[src/rtl/glitch_sequencer_if.sv]
// Control/config/status bundle between a glitch controller and glitch_sequencer.
interface glitch_sequencer_if #(
  parameter int unsigned CNT_W = 32,
  parameter int unsigned NUM_W = 8
);
  logic             arm;
  logic             free_run;
  logic             abort;
  logic             trig_in;
  logic [CNT_W-1:0] cfg_delay;
  logic [CNT_W-1:0] cfg_width;
  logic [CNT_W-1:0] cfg_gap;
  logic [CNT_W-1:0] cfg_period;
  logic [NUM_W-1:0] cfg_count;
  logic             glitch_out;
  logic             busy;
  logic             done;
  logic [NUM_W-1:0] pulse_cnt;

  modport master (
    output arm, free_run, abort, trig_in,
    output cfg_delay, cfg_width, cfg_gap, cfg_period, cfg_count,
    input  glitch_out, busy, done, pulse_cnt
  );

  modport slave (
    input  arm, free_run, abort, trig_in,
    input  cfg_delay, cfg_width, cfg_gap, cfg_period, cfg_count,
    output glitch_out, busy, done, pulse_cnt
  );
endinterface

[src/rtl/glitch_sequencer.sv]
// Programmable glitch burst generator: delay / width / gap / count / period,
// launched by a synchronised trigger edge (single-shot) or autonomously (free-run).
module glitch_sequencer #(
  parameter int unsigned CNT_W       = 32,
  parameter int unsigned NUM_W       = 8,
  parameter int unsigned ACTIVE_HIGH = 1,
  parameter int unsigned SYNC_STAGES = 2
) (
  input  logic              clk,
  input  logic              rst,
  glitch_sequencer_if.slave bus
);

  localparam logic IDLE_LVL = (ACTIVE_HIGH == 0) ? 1'b1 : 1'b0;

  typedef enum logic [2:0] {
    S_IDLE, S_ARMED, S_DELAY, S_PULSE, S_GAP, S_END, S_HOLD
  } state_t;

  state_t                 state_q, state_d;
  logic [CNT_W-1:0]       cnt_q, cnt_d;
  logic [NUM_W-1:0]       pcnt_q, pcnt_d;
  logic                   glitch_q, glitch_d;
  logic                   busy_q, busy_d;
  logic                   done_q, done_d;
  logic                   latch;

  logic [SYNC_STAGES-1:0] sync_q;
  logic                   trig_prev_q;
  logic                   trig_rise_q;

  logic [CNT_W-1:0]       sh_delay, sh_width, sh_gap, sh_period;
  logic [NUM_W-1:0]       sh_count;
  logic                   sh_free;

  // Down-counter load value for an N-cycle stay where 0 is treated as 1.
  function automatic logic [CNT_W-1:0] len_m1(input logic [CNT_W-1:0] v);
    return (v == '0) ? '0 : v - CNT_W'(1);
  endfunction

  // Trigger synchroniser and registered rising-edge detector, running in every state.
  always_ff @(posedge clk or posedge rst) begin
    if (rst) begin
      sync_q      <= '0;
      trig_prev_q <= 1'b0;
      trig_rise_q <= 1'b0;
    end else begin
      sync_q      <= {sync_q[SYNC_STAGES-2:0], bus.trig_in};
      trig_prev_q <= sync_q[SYNC_STAGES-1];
      trig_rise_q <= sync_q[SYNC_STAGES-1] & ~trig_prev_q;
    end
  end

  // Shadow configuration, captured only at the arm point.
  always_ff @(posedge clk or posedge rst) begin
    if (rst) begin
      sh_delay  <= '0;
      sh_width  <= '0;
      sh_gap    <= '0;
      sh_period <= '0;
      sh_count  <= '0;
      sh_free   <= 1'b0;
    end else if (latch) begin
      sh_delay  <= bus.cfg_delay;
      sh_width  <= bus.cfg_width;
      sh_gap    <= bus.cfg_gap;
      sh_period <= bus.cfg_period;
      sh_count  <= bus.cfg_count;
      sh_free   <= bus.free_run;
    end
  end

  always_ff @(posedge clk or posedge rst) begin
    if (rst) begin
      state_q  <= S_IDLE;
      cnt_q    <= '0;
      pcnt_q   <= '0;
      glitch_q <= IDLE_LVL;
      busy_q   <= 1'b0;
      done_q   <= 1'b0;
    end else begin
      state_q  <= state_d;
      cnt_q    <= cnt_d;
      pcnt_q   <= pcnt_d;
      glitch_q <= glitch_d;
      busy_q   <= busy_d;
      done_q   <= done_d;
    end
  end

  // Next state; outputs are registered from the next state so they align with it.
  // Free-run always passes through DELAY for at least one cycle, even with delay 0.
  always_comb begin
    state_d = state_q;
    cnt_d   = cnt_q;
    pcnt_d  = pcnt_q;
    latch   = 1'b0;

    unique case (state_q)
      S_IDLE: begin
        if (bus.arm) begin
          latch = 1'b1;
          if (bus.free_run) begin
            state_d = S_DELAY;
            cnt_d   = len_m1(bus.cfg_delay);
            pcnt_d  = '0;
          end else begin
            state_d = S_ARMED;
          end
        end
      end
      S_ARMED: begin
        if (trig_rise_q) begin
          pcnt_d = '0;
          if (sh_delay != '0) begin
            state_d = S_DELAY;
            cnt_d   = sh_delay - CNT_W'(1);
          end else if (sh_count != '0) begin
            state_d = S_PULSE;
            cnt_d   = len_m1(sh_width);
          end else begin
            state_d = S_END;
          end
        end
      end
      S_DELAY: begin
        if (cnt_q != '0) begin
          cnt_d = cnt_q - CNT_W'(1);
        end else if (sh_count != '0) begin
          state_d = S_PULSE;
          cnt_d   = len_m1(sh_width);
        end else begin
          state_d = S_END;
        end
      end
      S_PULSE: begin
        if (cnt_q != '0) begin
          cnt_d = cnt_q - CNT_W'(1);
        end else begin
          pcnt_d = pcnt_q + NUM_W'(1);
          if (({1'b0, pcnt_q} + (NUM_W+1)'(1)) < {1'b0, sh_count}) begin
            state_d = S_GAP;
            cnt_d   = len_m1(sh_gap);
          end else begin
            state_d = S_END;
          end
        end
      end
      S_GAP: begin
        if (cnt_q != '0) begin
          cnt_d = cnt_q - CNT_W'(1);
        end else begin
          state_d = S_PULSE;
          cnt_d   = len_m1(sh_width);
        end
      end
      S_END: begin
        if (sh_free) begin
          state_d = S_HOLD;
          cnt_d   = len_m1(sh_period);
        end else begin
          state_d = S_IDLE;
        end
      end
      S_HOLD: begin
        if (cnt_q != '0) begin
          cnt_d = cnt_q - CNT_W'(1);
        end else begin
          state_d = S_DELAY;
          cnt_d   = len_m1(sh_delay);
          pcnt_d  = '0;
        end
      end
      default: state_d = S_IDLE;
    endcase

    // Abort wins over everything, including a same-cycle arm; pulse count is frozen.
    if (bus.abort) begin
      state_d = S_IDLE;
      cnt_d   = '0;
      pcnt_d  = pcnt_q;
      latch   = 1'b0;
    end

    glitch_d = (state_d == S_PULSE) ? ~IDLE_LVL : IDLE_LVL;
    busy_d   = (state_d != S_IDLE);
    done_d   = (state_d == S_END);
  end

  assign bus.glitch_out = glitch_q;
  assign bus.busy       = busy_q;
  assign bus.done       = done_q;
  assign bus.pulse_cnt  = pcnt_q;

endmodule

[src/flat_wrapper.sv]
// flat-port wrapper written by rule: the top's interface ports become plain ports
module glitch_sequencer_flat 
#(
  parameter int unsigned CNT_W       = 32,
  parameter int unsigned NUM_W       = 8,
  parameter int unsigned ACTIVE_HIGH = 1,
  parameter int unsigned SYNC_STAGES = 2
)
  (clk, rst, bus_arm, bus_free_run, bus_abort, bus_trig_in, bus_cfg_delay, bus_cfg_width, bus_cfg_gap, bus_cfg_period, bus_cfg_count, bus_glitch_out, bus_busy, bus_done, bus_pulse_cnt);
  glitch_sequencer_if #(.CNT_W(CNT_W), .NUM_W(NUM_W)) bus_i ();
  input  logic clk;
  input  logic rst;
  input wire logic [$bits(bus_i.arm)-1:0] bus_arm;
  input wire logic [$bits(bus_i.free_run)-1:0] bus_free_run;
  input wire logic [$bits(bus_i.abort)-1:0] bus_abort;
  input wire logic [$bits(bus_i.trig_in)-1:0] bus_trig_in;
  input wire logic [$bits(bus_i.cfg_delay)-1:0] bus_cfg_delay;
  input wire logic [$bits(bus_i.cfg_width)-1:0] bus_cfg_width;
  input wire logic [$bits(bus_i.cfg_gap)-1:0] bus_cfg_gap;
  input wire logic [$bits(bus_i.cfg_period)-1:0] bus_cfg_period;
  input wire logic [$bits(bus_i.cfg_count)-1:0] bus_cfg_count;
  output wire logic [$bits(bus_i.glitch_out)-1:0] bus_glitch_out;
  output wire logic [$bits(bus_i.busy)-1:0] bus_busy;
  output wire logic [$bits(bus_i.done)-1:0] bus_done;
  output wire logic [$bits(bus_i.pulse_cnt)-1:0] bus_pulse_cnt;
  assign bus_i.arm = bus_arm;
  assign bus_i.free_run = bus_free_run;
  assign bus_i.abort = bus_abort;
  assign bus_i.trig_in = bus_trig_in;
  assign bus_i.cfg_delay = bus_cfg_delay;
  assign bus_i.cfg_width = bus_cfg_width;
  assign bus_i.cfg_gap = bus_cfg_gap;
  assign bus_i.cfg_period = bus_cfg_period;
  assign bus_i.cfg_count = bus_cfg_count;
  assign bus_glitch_out = bus_i.glitch_out;
  assign bus_busy = bus_i.busy;
  assign bus_done = bus_i.done;
  assign bus_pulse_cnt = bus_i.pulse_cnt;
  glitch_sequencer #(.CNT_W(CNT_W), .NUM_W(NUM_W), .ACTIVE_HIGH(ACTIVE_HIGH), .SYNC_STAGES(SYNC_STAGES)) u_core (.clk(clk), .rst(rst), .bus(bus_i));
endmodule
[config.mk]
export PLATFORM = ihp-sg13g2
export DESIGN_NAME = glitch_sequencer_flat
export DESIGN_NICKNAME = d
export VERILOG_FILES = /design/src/rtl/glitch_sequencer_if.sv /design/src/rtl/glitch_sequencer.sv /design/src/flat_wrapper.sv
export SDC_FILE = /design/constraint.sdc
export NUM_CORES = 1
export LEC_CHECK = 0
export ABC_CLOCK_PERIOD_IN_PS = 6900
export BUFFER_PORTS_ARGS = -buffer_cell sg13g2_buf_2
export CELL_PAD_IN_SITES_DETAIL_PLACEMENT = 1
export CELL_PAD_IN_SITES_GLOBAL_PLACEMENT = 1
export CORE_AREA = 22 22 289 292
export CTS_CLUSTER_DIAMETER = 40
export DETAILED_ROUTE_END_ITERATION = 12
export DIE_AREA = 0 0 311 314
export GPL_TIMING_DRIVEN = 0
export PLACE_DENSITY_LB_ADDON = 0.1
export SLEW_MARGIN = 10
export SYNTH_ARGS = -nofsm -noshare
export SYNTH_HDL_FRONTEND = slang
export SYNTH_SLANG_ARGS = --single-unit
[constraint.sdc]
create_clock -name clk -period 6.9 [get_ports clk]
set_clock_uncertainty 0.05 [all_clocks]
set_input_delay 0.345 -clock clk [delete_from_list [all_inputs] [get_ports clk]]
set_output_delay 0.345 -clock clk [all_outputs]
set_load 0.05 [all_outputs]
# After elaboration in Yosys (flattened, before gate mapping)
# Cells that the tools add are included.
# word_totals
reg_bits	187
word_cells	100
# op_classes
muxes	41
bitwise	3
addsub	8
n_eq_ne	18
n_reduce_logical	14
n_lt_le_gt_ge	1
# ops
op	n
2-to-1 mux 32 bit	17
case mux 32 bit (7 select lines)	1
subtractor 32 x 1 -> 32 bit (second input constant)	6
zero test 32 bit	5
nonzero test 32 bit	2
2-to-1 mux 8 bit	5
case mux 8 bit (4 select lines)	1
2-to-1 mux 3 bit	10
case mux 3 bit (7 select lines)	1
nonzero test 8 bit	2
equality test 3 bit (second input constant)	4
adder 8 x 1 -> 9 bit (second input constant)	1
equality test 3 x 2 -> 1 bit (second input constant)	3
less-than comparator 9 x 8 -> 1 bit	1
adder 8 x 1 -> 8 bit (second input constant)	1
inequality test 2 bit (second input constant)	4
AND reduction 7 bit	1
inequality test 3 x 2 -> 1 bit (second input constant)	2
inequality test 3 bit (second input constant)	2
AND reduction 6 bit	1
2-to-1 mux 1 bit	5
inequality test 4 x 2 -> 1 bit (second input constant)	1
nonzero test 4 bit	1
equality test 3 x 1 -> 1 bit (second input constant)	1
6 further kinds	7

# Depth between registers and ports, before layout
# Gate-level depths: netlist of run 1.
# logic_depth
word_depth	8
depth_mapped	14
ltp_nobuf	8

# Worst setup path after synthesis of run 1
# OpenSTA, ideal clock, no wires.
# synth_timing
kind	reg2reg
start	register u_core.pcnt_q[2], in the netlist u_core.bus.pulse_cnt[2]
end	register u_core.cnt_q[29]
n_path_buf	5
arrival_time_ns	1.797
stages_incl_launch_ff	13
path_slack_ns	4.915
required_ns	6.712
path_cell_list	dfrbpq_1 > buf_2 > and4_1 > buf_4 > and2_1 > buf_2 > mux2_1 > nor4_1 > o21ai_1 > or2_1 > buf_4 > buf_4 > a221oi_1
# synth_between
elab_chain_len	4
# synth_rtl
element	line_no	text
start: declaration	glitch_sequencer.sv:22	logic [NUM_W-1:0] pcnt_q, pcnt_d;
start signal: assignment	glitch_sequencer.sv:84	pcnt_q <= pcnt_d;
adder 8 x 1 -> 9 bit	glitch_sequencer.sv:141	if (({1'b0, pcnt_q} + (NUM_W+1)'(1)) < {1'b0, sh_count}) begin
less-than comparator 9 x 8 -> 1 bit	glitch_sequencer.sv:141	
inequality test 4 x 2 -> 1 bit (no source line)	-	
AND reduction 6 bit (no source line)	-	
end signal: assignment	glitch_sequencer.sv:83	cnt_q <= cnt_d;
end: declaration	glitch_sequencer.sv:21	logic [CNT_W-1:0] cnt_q, cnt_d;
# Every way passes these cells.
# A chain may end at the register's enable or synchronous reset.

# Worst setup path in the final report of run 1
# layout_timing
start	register u_core.state_q[0]
end	register u_core.cnt_q[18]
# layout_between
elab_chain_len	3
# layout_rtl
element	line_no	text
start: declaration	glitch_sequencer.sv:20	state_t state_q, state_d;
start signal: assignment	glitch_sequencer.sv:82	state_q <= state_d;
equality test 3 x 2 -> 1 bit (tied with other cells)	glitch_sequencer.sv:99	unique case (state_q)
inequality test 4 x 2 -> 1 bit (no source line) (tied with other cells)	-	
AND reduction 6 bit (no source line) / 2-to-1 mux 32 bit (equally long branches)	-	
# Several ways; a longest one is shown, not always the timed one.

==> flow_summary.ini, run 1 <==
[outcome]
status = complete, but fails checks
violations = max-fanout violations

[grt]
gr-total-overflow = 0
grt_max_degree = 17
first_global_vias = 13940
globalRouteTotalUtil = 0.1126
grt_pass1_wl_mm = 118.4
antenna_found_initial = 0

[final_layout]
final_cell_mix = 244 x buf_1, 193 x buf_2, 187 x dfrbpq_1
fin_nets = 2074
areaGrowthSynthToFinish_pct = 13.97
final_common_cell = buf_1
drive_gt1_frac = 0.1556
antenna_cells = 0
finish.utilization = 0.3930

[route]
drtPass1Iterations = 5
drt_iter0_drc = 941
routed_wl_mm = 84.62
wl_per_cell_um = 43.73
ant_nets = 0
route.detailed.drc = 0
routed_via_density = 6.887
num_vias = 13330

[timing]
finalMaxSlewViolations = 0
max_freq_mhz = 337.4
final_hold_viol_count = 0
setup_viol = 0
drv_fanout = 1
rsz0062_at_grt = no
period_share = 0.4295
tightestPinTransition_ps = 504.5
slew_headroom = 0.7988
final.setup.tns_ps = 0
fin_crit_ps = 2964

[place]
port_buffers = 137
place_hpwl_mm = 69.97
gp_congestion = 0.5716

[synthesis]
ys_types = 35
syn_inst = 1652
synth_warnings = 1
synth_seq_cells = 187
ys_seq_area_frac = 0.3709
avgSynthCellArea_um2 = 14.95
synth.cell_area_mm2 = 0.02470
synth_nets = 1794

[critical_path]
critPathKind = flop to flop
reg2reg_from = u_core.state_q[0]
worst-path-buf-inv = 9
critPathLaunch = u_core.state_q[0]
slowest_delay_ps = 330
end_kind = flop
cp-start-kind = flop
crit_fanout = 8
required_ps = 7120
cp_slowest_cell = nand2_1
cp.arrival_ps = 3190
crit_chain = buf_1 > buf_2 > buf_1 > nand2_1 > o21ai_1 > buf_1 > inv_1 > a21oi_2 > buf_8 > buf_1 > buf_4 > buf_1 > a22oi_1 > and4_1 > a21oi_1
critical-path-top-delay-family = buffers and inverters
cp_common_cell = buf_1

[power_and_ir_drop]
cellPowerDensity_mw_per_mm2 = 137.0
irDropWorstVdd_mv = 1.937
leakage_nw = 2701

[clock_network]
cts.sinks = 187
clockBufferDepth = 3
numCtsBuffers = 49
cts_tree = built
root_buffer = buf_8
cts_resized = 0
post-cts-setup-buffer-count = 0
htreeDepth = 5
hold_buffers = 1
clock_latency_ps = 400
cts.clk_slew.worst_paths_ps = 30

[floorplanning]
ios = 153
num_rows = 71
core-area_mm2 = 0.07163
taps = 0
die_w_um = 311
die_y_um = 314
initial_core_util = 0.3448
fp.dieArea_mm2 = 0.09765

[worst_hold_path]
min_from = bus_cfg_period[11]
hold_class = primary input to flop

[job]
maxCapViolCount = 0
==> area by class of cell <==
class / count / area [µm²]
Sequential cell: 187 / 9161
Timing Repair Buffer: 229 / 1920
Buffer: 242 / 2161
Clock inverter: 5 / 27.22
Inverter: 45 / 244.9
Multi-Input combinational cell: 1178 / 13130
Clock buffer: 49 / 1504
Fill cell: 5113 / 43480
==> sequential cells by signal, summed over array words and instances, names as in the netlist, 2 cells and up <==
name	count
u_core.cnt_q	32
u_core.sh_delay	32
u_core.sync_q	2
u_core.bus.pulse_cnt	8
u_core.sh_count	8
u_core.sh_gap	32
u_core.sh_period	32
u_core.sh_width	32
u_core.state_q	3
==> cell usage after synthesis (all sizes together) <==
master	instances	area, µm²
buf	242	2161
dfrbpq	187	9161
o21ai	160	1452
mux2	126	2286
nand2	109	794.7
nor2	84	616.9
a21oi	75	691.3
nor3	75	694.9
xnor2	62	899.9
nor4	57	816.5
xor2	55	798.3
a22oi	45	488.2
inv	45	244.9
nand3	42	381.0
nor2b	39	353.8
and2	37	335.7
nand2b	37	335.7
nand4	31	337.5
a221oi	26	377.4
or2	25	226.8
and4	24	348.4
a21o	22	279.4
or3	14	177.8
nand3b	13	165.1
and3	10	127.0
or4	10	145.2
==> layer usage <==
layer / routed length, µm / track usage / part of all wire
Metal5: 159 / 0 / 0.0019
Metal4: 4150 / 0.006783 / 0.049
Metal3: 39570 / 0.1899 / 0.47
Metal2: 40740 / 0.2615 / 0.48
==> report_power, final <==
part / internal (mW) / switching [mW] / total, mW
Sequential: 1.75 / 0.0814 / 1.84
Clock: 0.693 / 0.376 / 1.07
Combinational: 0.402 / 0.548 / 0.950
Total: 2.85 / 1.01 / 3.86
==> worst min-delay path, stage by stage <==
cell and delay [ps]:
buf_2 60, nand2_1 30, o21ai_1 40
==> logic make-up (layout without fill, tap and decap cells) <==
kind of cell              after synthesis  count (layout)  share of synthesized area
xor gates and xnor gates              117             117                    0.06877
AOI/OAI and AO/OA                     328             328                     0.1331
DFF                                   187             187                     0.3709
buffers and inverters                 287             570                    0.09742
and+or+nand+nor                       607             607                     0.2372
muxes                                 126             126                    0.09257
==> metrics by stage <==
step	hold WS [ps]	setup slack (ps)	cells	total power [mW]	instance area, µm²
after detailed placement	142.3	3897	1880	2.785	26600
after global routing	23.68	3808	1935	4.017	28150
after global placement	141.8	1264	1789	2.770	25940
after floorplan	133.6	3124	1652	2.482	24700
final	55.02	3936	1935	3.857	28150
after CTS	15.05	3999	1935	3.857	28150
==> final timing paths <==
| check | to | slack, ps | cells past startpoint |
|---|---|---|---|
| min in group asynchronous | u_core.sh_period[1] | 570 | 4 |
| hold / removal | u_core.sh_period[11] | 60 | 3 |
| max in group asynchronous | u_core.sh_gap[25] | 5230 | 7 |
| setup reg to reg | u_core.cnt_q[18] | 3940 | 15 |
| hold reg to reg | u_core.sync_q[1] | 150 | 0 |
| setup / recovery | u_core.cnt_q[18] | 3940 | 15 |
Power figures use the tool's default switching activity.
==> run 2: changes to the inputs <==
Settings changed: ABC_CLOCK_PERIOD_IN_PS 6900 to 2450.
Clock period 6.9 ns to 2.45 ns, I/O delays scaled along.
==> run 2 against run 1 <==
The run still ends with max-fanout violations unresolved. Final cell count grew 8.7%. Worst setup slack worse by 3900 ps. Die area did not move. Critical path type unchanged. Critical endpoint unchanged. Largest cell class unchanged.
==> flow_summary.ini, run 2 (synthesized netlist as in run 1, its figures left out) <==
[outcome]
status = complete, but fails checks
violations = max-fanout violations

[final_layout]
nFillCells = 5020
fin_nets = 2242
areaGrowthSynthToFinish_pct = 25.21
final_common_cell = buf_1
drive_gt1_frac = 0.1712
final_cell_mix = 236 x buf_1, 221 x buf_2, 187 x dfrbpq_1
antenna_cells = 0
finish.utilization = 0.4317

[clock_network]
cts_tree = built
root_buffer = buf_8
htreeDepth = 5
cts.clk_slew.worst_paths_ps = 30
numCtsBuffers = 49
clockBufferDepth = 3
cts.sinks = 187
clock_latency_ps = 410

[timing]
drv_fanout = 1
period_share = 0.9727
tightestPinTransition_ps = 450.7
fin_crit_ps = 2383
max_freq_mhz = 419.6
fin_ws_ps = 66.98
hold_slack_ps = 79.56
rsz0062_at_grt = no
final.setup.tns_ps = 0
finalMaxSlewViolations = 0
final_hold_viol_count = 0
slew_headroom = 0.8203
setup_viol = 0

[power_and_ir_drop]
seq_power_share = 0.468
irDropWorstVdd_mv = 6.235
switching_power_mw = 2.885
clkPwrFrac = 0.272
pwr-share-comb = 0.260
p_int_mw = 8.182
leakage_nw = 2570
swShare = 0.2606
cellPowerDensity_mw_per_mm2 = 358.0

[critical_path]
reg2reg_from = u_core.cnt_q[16]
crit_fanout = 8
critPathLaunch = u_core.cnt_q[16]
end_kind = flop
cp-start-kind = flop
critPathKind = flop to flop
rr_worst_depth = 15
required_ps = 2680
cp.arrival_ps = 2610

[place]
place_hpwl_mm = 69.98
post-place-ws_ps = -501.6
gp_congestion = 0.5743
port_buffers = 137

[floorplanning]
num_rows = 71
die_w_um = 311
core-area_mm2 = 0.07163
taps = 0
ios = 153
die_y_um = 314
initial_core_util = 0.3448
fp.dieArea_mm2 = 0.09765

[worst_hold_path]
min_from = bus_cfg_delay[0]
hold_class = primary input to flop
holdPathStages = 5

[route]
num_vias = 13900
drtPass1Iterations = 4
ant_nets = 0
route.detailed.drc = 0
drt_iter0_drc = 870
routed_via_density = 6.609
wl_per_cell_um = 41.38
routed_wl_mm = 87.03

[grt]
antenna_found_initial = 0
first_global_vias = 14370
grt_pass1_wl_mm = 122.1
globalRouteTotalUtil = 0.1155
grt_max_degree = 17
gr-total-overflow = 0

[job]
maxCapViolCount = 0
run 2: cell count changes in the layout (fill, tap and decap cells not counted), sizes merged:
cell	change
dlygate4sd3	+138
buf	+30
run 2: metal layers:
| metal | GRT usage | up-vias | wire length, µm |
|---|---|---|---|
| Metal5 | 0 | - | 97 |
| Metal1 | - | 6752 | - |
| Metal3 | 0.1939 | 397 | 40110 |
| Metal4 | 0.006342 | 12 | 3875 |
| Metal2 | 0.2705 | 6737 | 42940 |
run 2: cell type report:
cell class | instances | area, µm² | share of cell area
sequential | 187 | 9161 | 0.2963
inverter | 45 | 246.8 | 0.007980
multi-input combinational | 1178 | 13260 | 0.4289
timing repair buffer | 398 | 4547 | 0.1470
clock inverter | 5 | 27.22 | 0.0008801
clock buffer | 49 | 1504 | 0.04864
buffer | 241 | 2174 | 0.07029
run 2: worst max-delay path, stage by stage (launching register included):
cell	delay (ps)
dfrbpq_1	170
buf_1	120
nor4_2	250
and4_1	210
buf_2	100
buf_4	100
buf_4	120
nand4_1	110
buf_2	110
a22oi_1	70
buf_2	180
buf_4	150
buf_4	150
o21ai_1	150
and4_1	140
a21oi_1	80
run 2: power groups by stage:
stage | clock [mW] | combinational [mW] | sequential [mW]
finish | 3.01 | 2.87 | 5.18
global route | 3.20 | 3.10 | 5.23
CTS | 3.05 | 2.80 | 5.18
detailed placement | 0 | 2.63 | 5.21
global placement | 0 | 2.53 | 5.23
floorplan | 0 | 1.81 | 5.15
run 2: what timing repair did:
action                     CTS  global route
setup endpoints to repair   64            40
pin swaps                   12            18
resized for setup           26            39
setup buffers               10            21
hold buffers               139             0
hold endpoints to repair   139             0
run 2: per-stage QoR:
stage | cell area [µm²] | total power, mW | std cells
floorplan | 24700 | 6.962 | 1652
global placement | 25940 | 7.756 | 1789
detailed placement | 26600 | 7.844 | 1880
CTS | 30570 | 11.03 | 2083
global route | 30920 | 11.53 | 2103
finish | 30920 | 11.07 | 2103
run 2: path summary, 6_finish.rpt:
path / slack (ps) / end
min in group asynchronous: 380 / u_core.sh_period[3]
worst min register to register: 140 / u_core.sync_q[1]
max in group asynchronous: 1010 / u_core.sh_gap[14]
worst max register to register: 70 / u_core.cnt_q[18]
worst max-delay path: 70 / u_core.cnt_q[18]
worst min-delay path: 80 / u_core.cnt_q[0]
==> run 3: changes to the inputs <==
Settings changed: CORE_AREA 22 22 289 292 to 18 18 285 288, CTS_BUF_LIST from default to sg13g2_buf_8, DIE_AREA 0 0 311 314 to 0 0 303 306, SETUP_SLACK_MARGIN from default to 0.1.
==> run 3 against run 2 <==
The run still ends with max-fanout violations unresolved. Cell area shrank 0.25%. Highest routed layer unchanged. Global-route usage grew 0.40 points. Critical path type unchanged. Combinational power is essentially flat. Core utilization is essentially flat. Register-to-register slack gained 110 ps. Clock power shrank 20%. Maximum frequency grew 4.8%. Wire length shrank 1.3%. Non-clock buffer count grew 19. Via count grew 0.53%. Total power shrank 5.1%. Final cell count grew 0.90%.
==> flow_summary.ini, run 3 (synthesized netlist as in run 1, its figures left out) <==
[final_layout]
final_common_cell = buf_1
fin_nets = 2261
final_cell_mix = 247 x buf_1, 217 x buf_2, 187 x dfrbpq_1
drive_gt1_frac = 0.1777
areaGrowthSynthToFinish_pct = 24.90
antenna_cells = 0
fin_cells = 2122

[critical_path]
required_ps = 2610
cp-start-kind = flop
crit_fanout = 8
cp.arrival_ps = 2440
critPathKind = flop to flop
end_kind = flop

[timing]
slew_headroom = 0.8179
tightestPinTransition_ps = 456.7
final_hold_viol_count = 0
period_share = 0.9280
rsz0062_at_grt = yes
setup_viol = 0
finalMaxSlewViolations = 0
max_freq_mhz = 439.9
fin_crit_ps = 2274
drv_fanout = 1

[clock_network]
root_buffer = buf_8
htreeDepth = 5
cts.clk_slew.worst_paths_ps = 30
cts.sinks = 187
cts_tree = built
clockBufferDepth = 3
numCtsBuffers = 49
clock_latency_ps = 340

[place]
place_hpwl_mm = 69.26
port_buffers = 137
gp_congestion = 0.5223
placed_cells = 1880

[outcome]
status = complete, but fails checks
violations = max-fanout violations

[floorplanning]
taps = 0
die_w_um = 303
core-area_mm2 = 0.07150
initial_core_util = 0.3454
ios = 153
die_y_um = 306
fp.dieArea_mm2 = 0.09272
num_rows = 71

[grt]
antenna_found_initial = 0
gr-total-overflow = 0
first_global_vias = 14370
globalRouteTotalUtil = 0.1195
grt_max_degree = 17
grt_pass1_wl_mm = 120.6

[route]
routed_via_density = 6.584
top_layer = Metal5
wl_per_cell_um = 40.47
routed-wl-metal4_mm = 3.935
wl_metal3_mm = 39.54
ant_nets = 0
routed_wl_mm = 85.88
drt_iter0_drc = 956
route.detailed.drc = 0
drtPass1Iterations = 5
metal2_length_mm = 42.23
num_vias = 13970

[job]
maxCapViolCount = 0

[power_and_ir_drop]
irDropWorstVdd_mv = 4.384
leakage_nw = 2569
power_mw = 10.50
cellPowerDensity_mw_per_mm2 = 340.4

[worst_hold_path]
hold_class = primary input to flop
==> run 3: final cells by class <==
| cell class | count | area [µm²] |
|---|---|---|
| Buffer | 242 | 2241 |
| Clock buffer | 49 | 1156 |
| Clock inverter | 5 | 27.22 |
| Fill cell | 4968 | 40650 |
| Inverter | 45 | 246.8 |
| Multi-Input combinational cell | 1178 | 13310 |
| Sequential cell | 187 | 9161 |
| Timing Repair Buffer | 416 | 4703 |
==> run 3: critical path, stage by stage, from the launching register on <==
cell and delay [ps]:
dfrbpq_1 170, buf_1 120, nor4_2 220, and4_1 180, buf_2 100, buf_4 100
buf_4 120, nand4_1 140, buf_2 120, a22oi_1 80, buf_4 140, buf_4 130
buf_8 110, o21ai_1 150, and4_1 140, a21oi_1 70
==> run 3: report_power, final <==
group / total, mW / switching [mW] / internal [mW]
combinational: 2.90 / 1.59 / 1.31
sequential: 5.18 / 0.238 / 4.94
clock: 2.42 / 0.945 / 1.47
==> run 3: layer usage <==
metal	GRT usage	vias up
Metal1	-	6806
Metal2	0.2826	6721
Metal3	0.1982	426
Metal4	0.006750	18
Metal5	0	-
==> run 3: final timing paths <==
check | startpoint | to | slack [ps] | cells after the start
worst max register to register | u_core.cnt_q[16] | u_core.cnt_q[18] | 180 | 15
worst min-delay path | bus_arm | u_core.bus.busy | 100 | 5
worst min register to register | u_core.sync_q[0] | u_core.sync_q[1] | 150 | 0
max in group asynchronous | rst | u_core.bus.glitch_out | 1170 | 6
worst max-delay path | u_core.cnt_q[16] | u_core.cnt_q[18] | 180 | 15
min in group asynchronous | rst | u_core.cnt_q[31] | 250 | 3
==> run 3: what timing repair did <==
action                     in CTS  in global routing
hold endpoints to repair      137                  0
setup endpoints to repair      68                 43
pin swaps                      18                 26
resized for setup              39                 55
hold buffers                  137                  0
gates cloned                    0                  0
setup buffers                  18                 33
==> run 3: metrics by stage <==
step | utilization | hold WS, ps | TNS, ps | area [µm²] | setup slack, ps
2_1_floorplan | - | 104.7 | 0 | 24700 | 456.7
3_3_place_gp | 0.3628 | 141.6 | -85620 | 25940 | -549.0
3_5_place_dp | 0.3721 | 140.2 | -12110 | 26600 | -446.2
4_1_cts | 0.4240 | 60.72 | 0 | 30310 | 66.80
5_1_grt | 0.4314 | 64.35 | 0 | 30850 | 60.41
6_report | 0.4314 | 101.8 | 0 | 30850 | 176.5
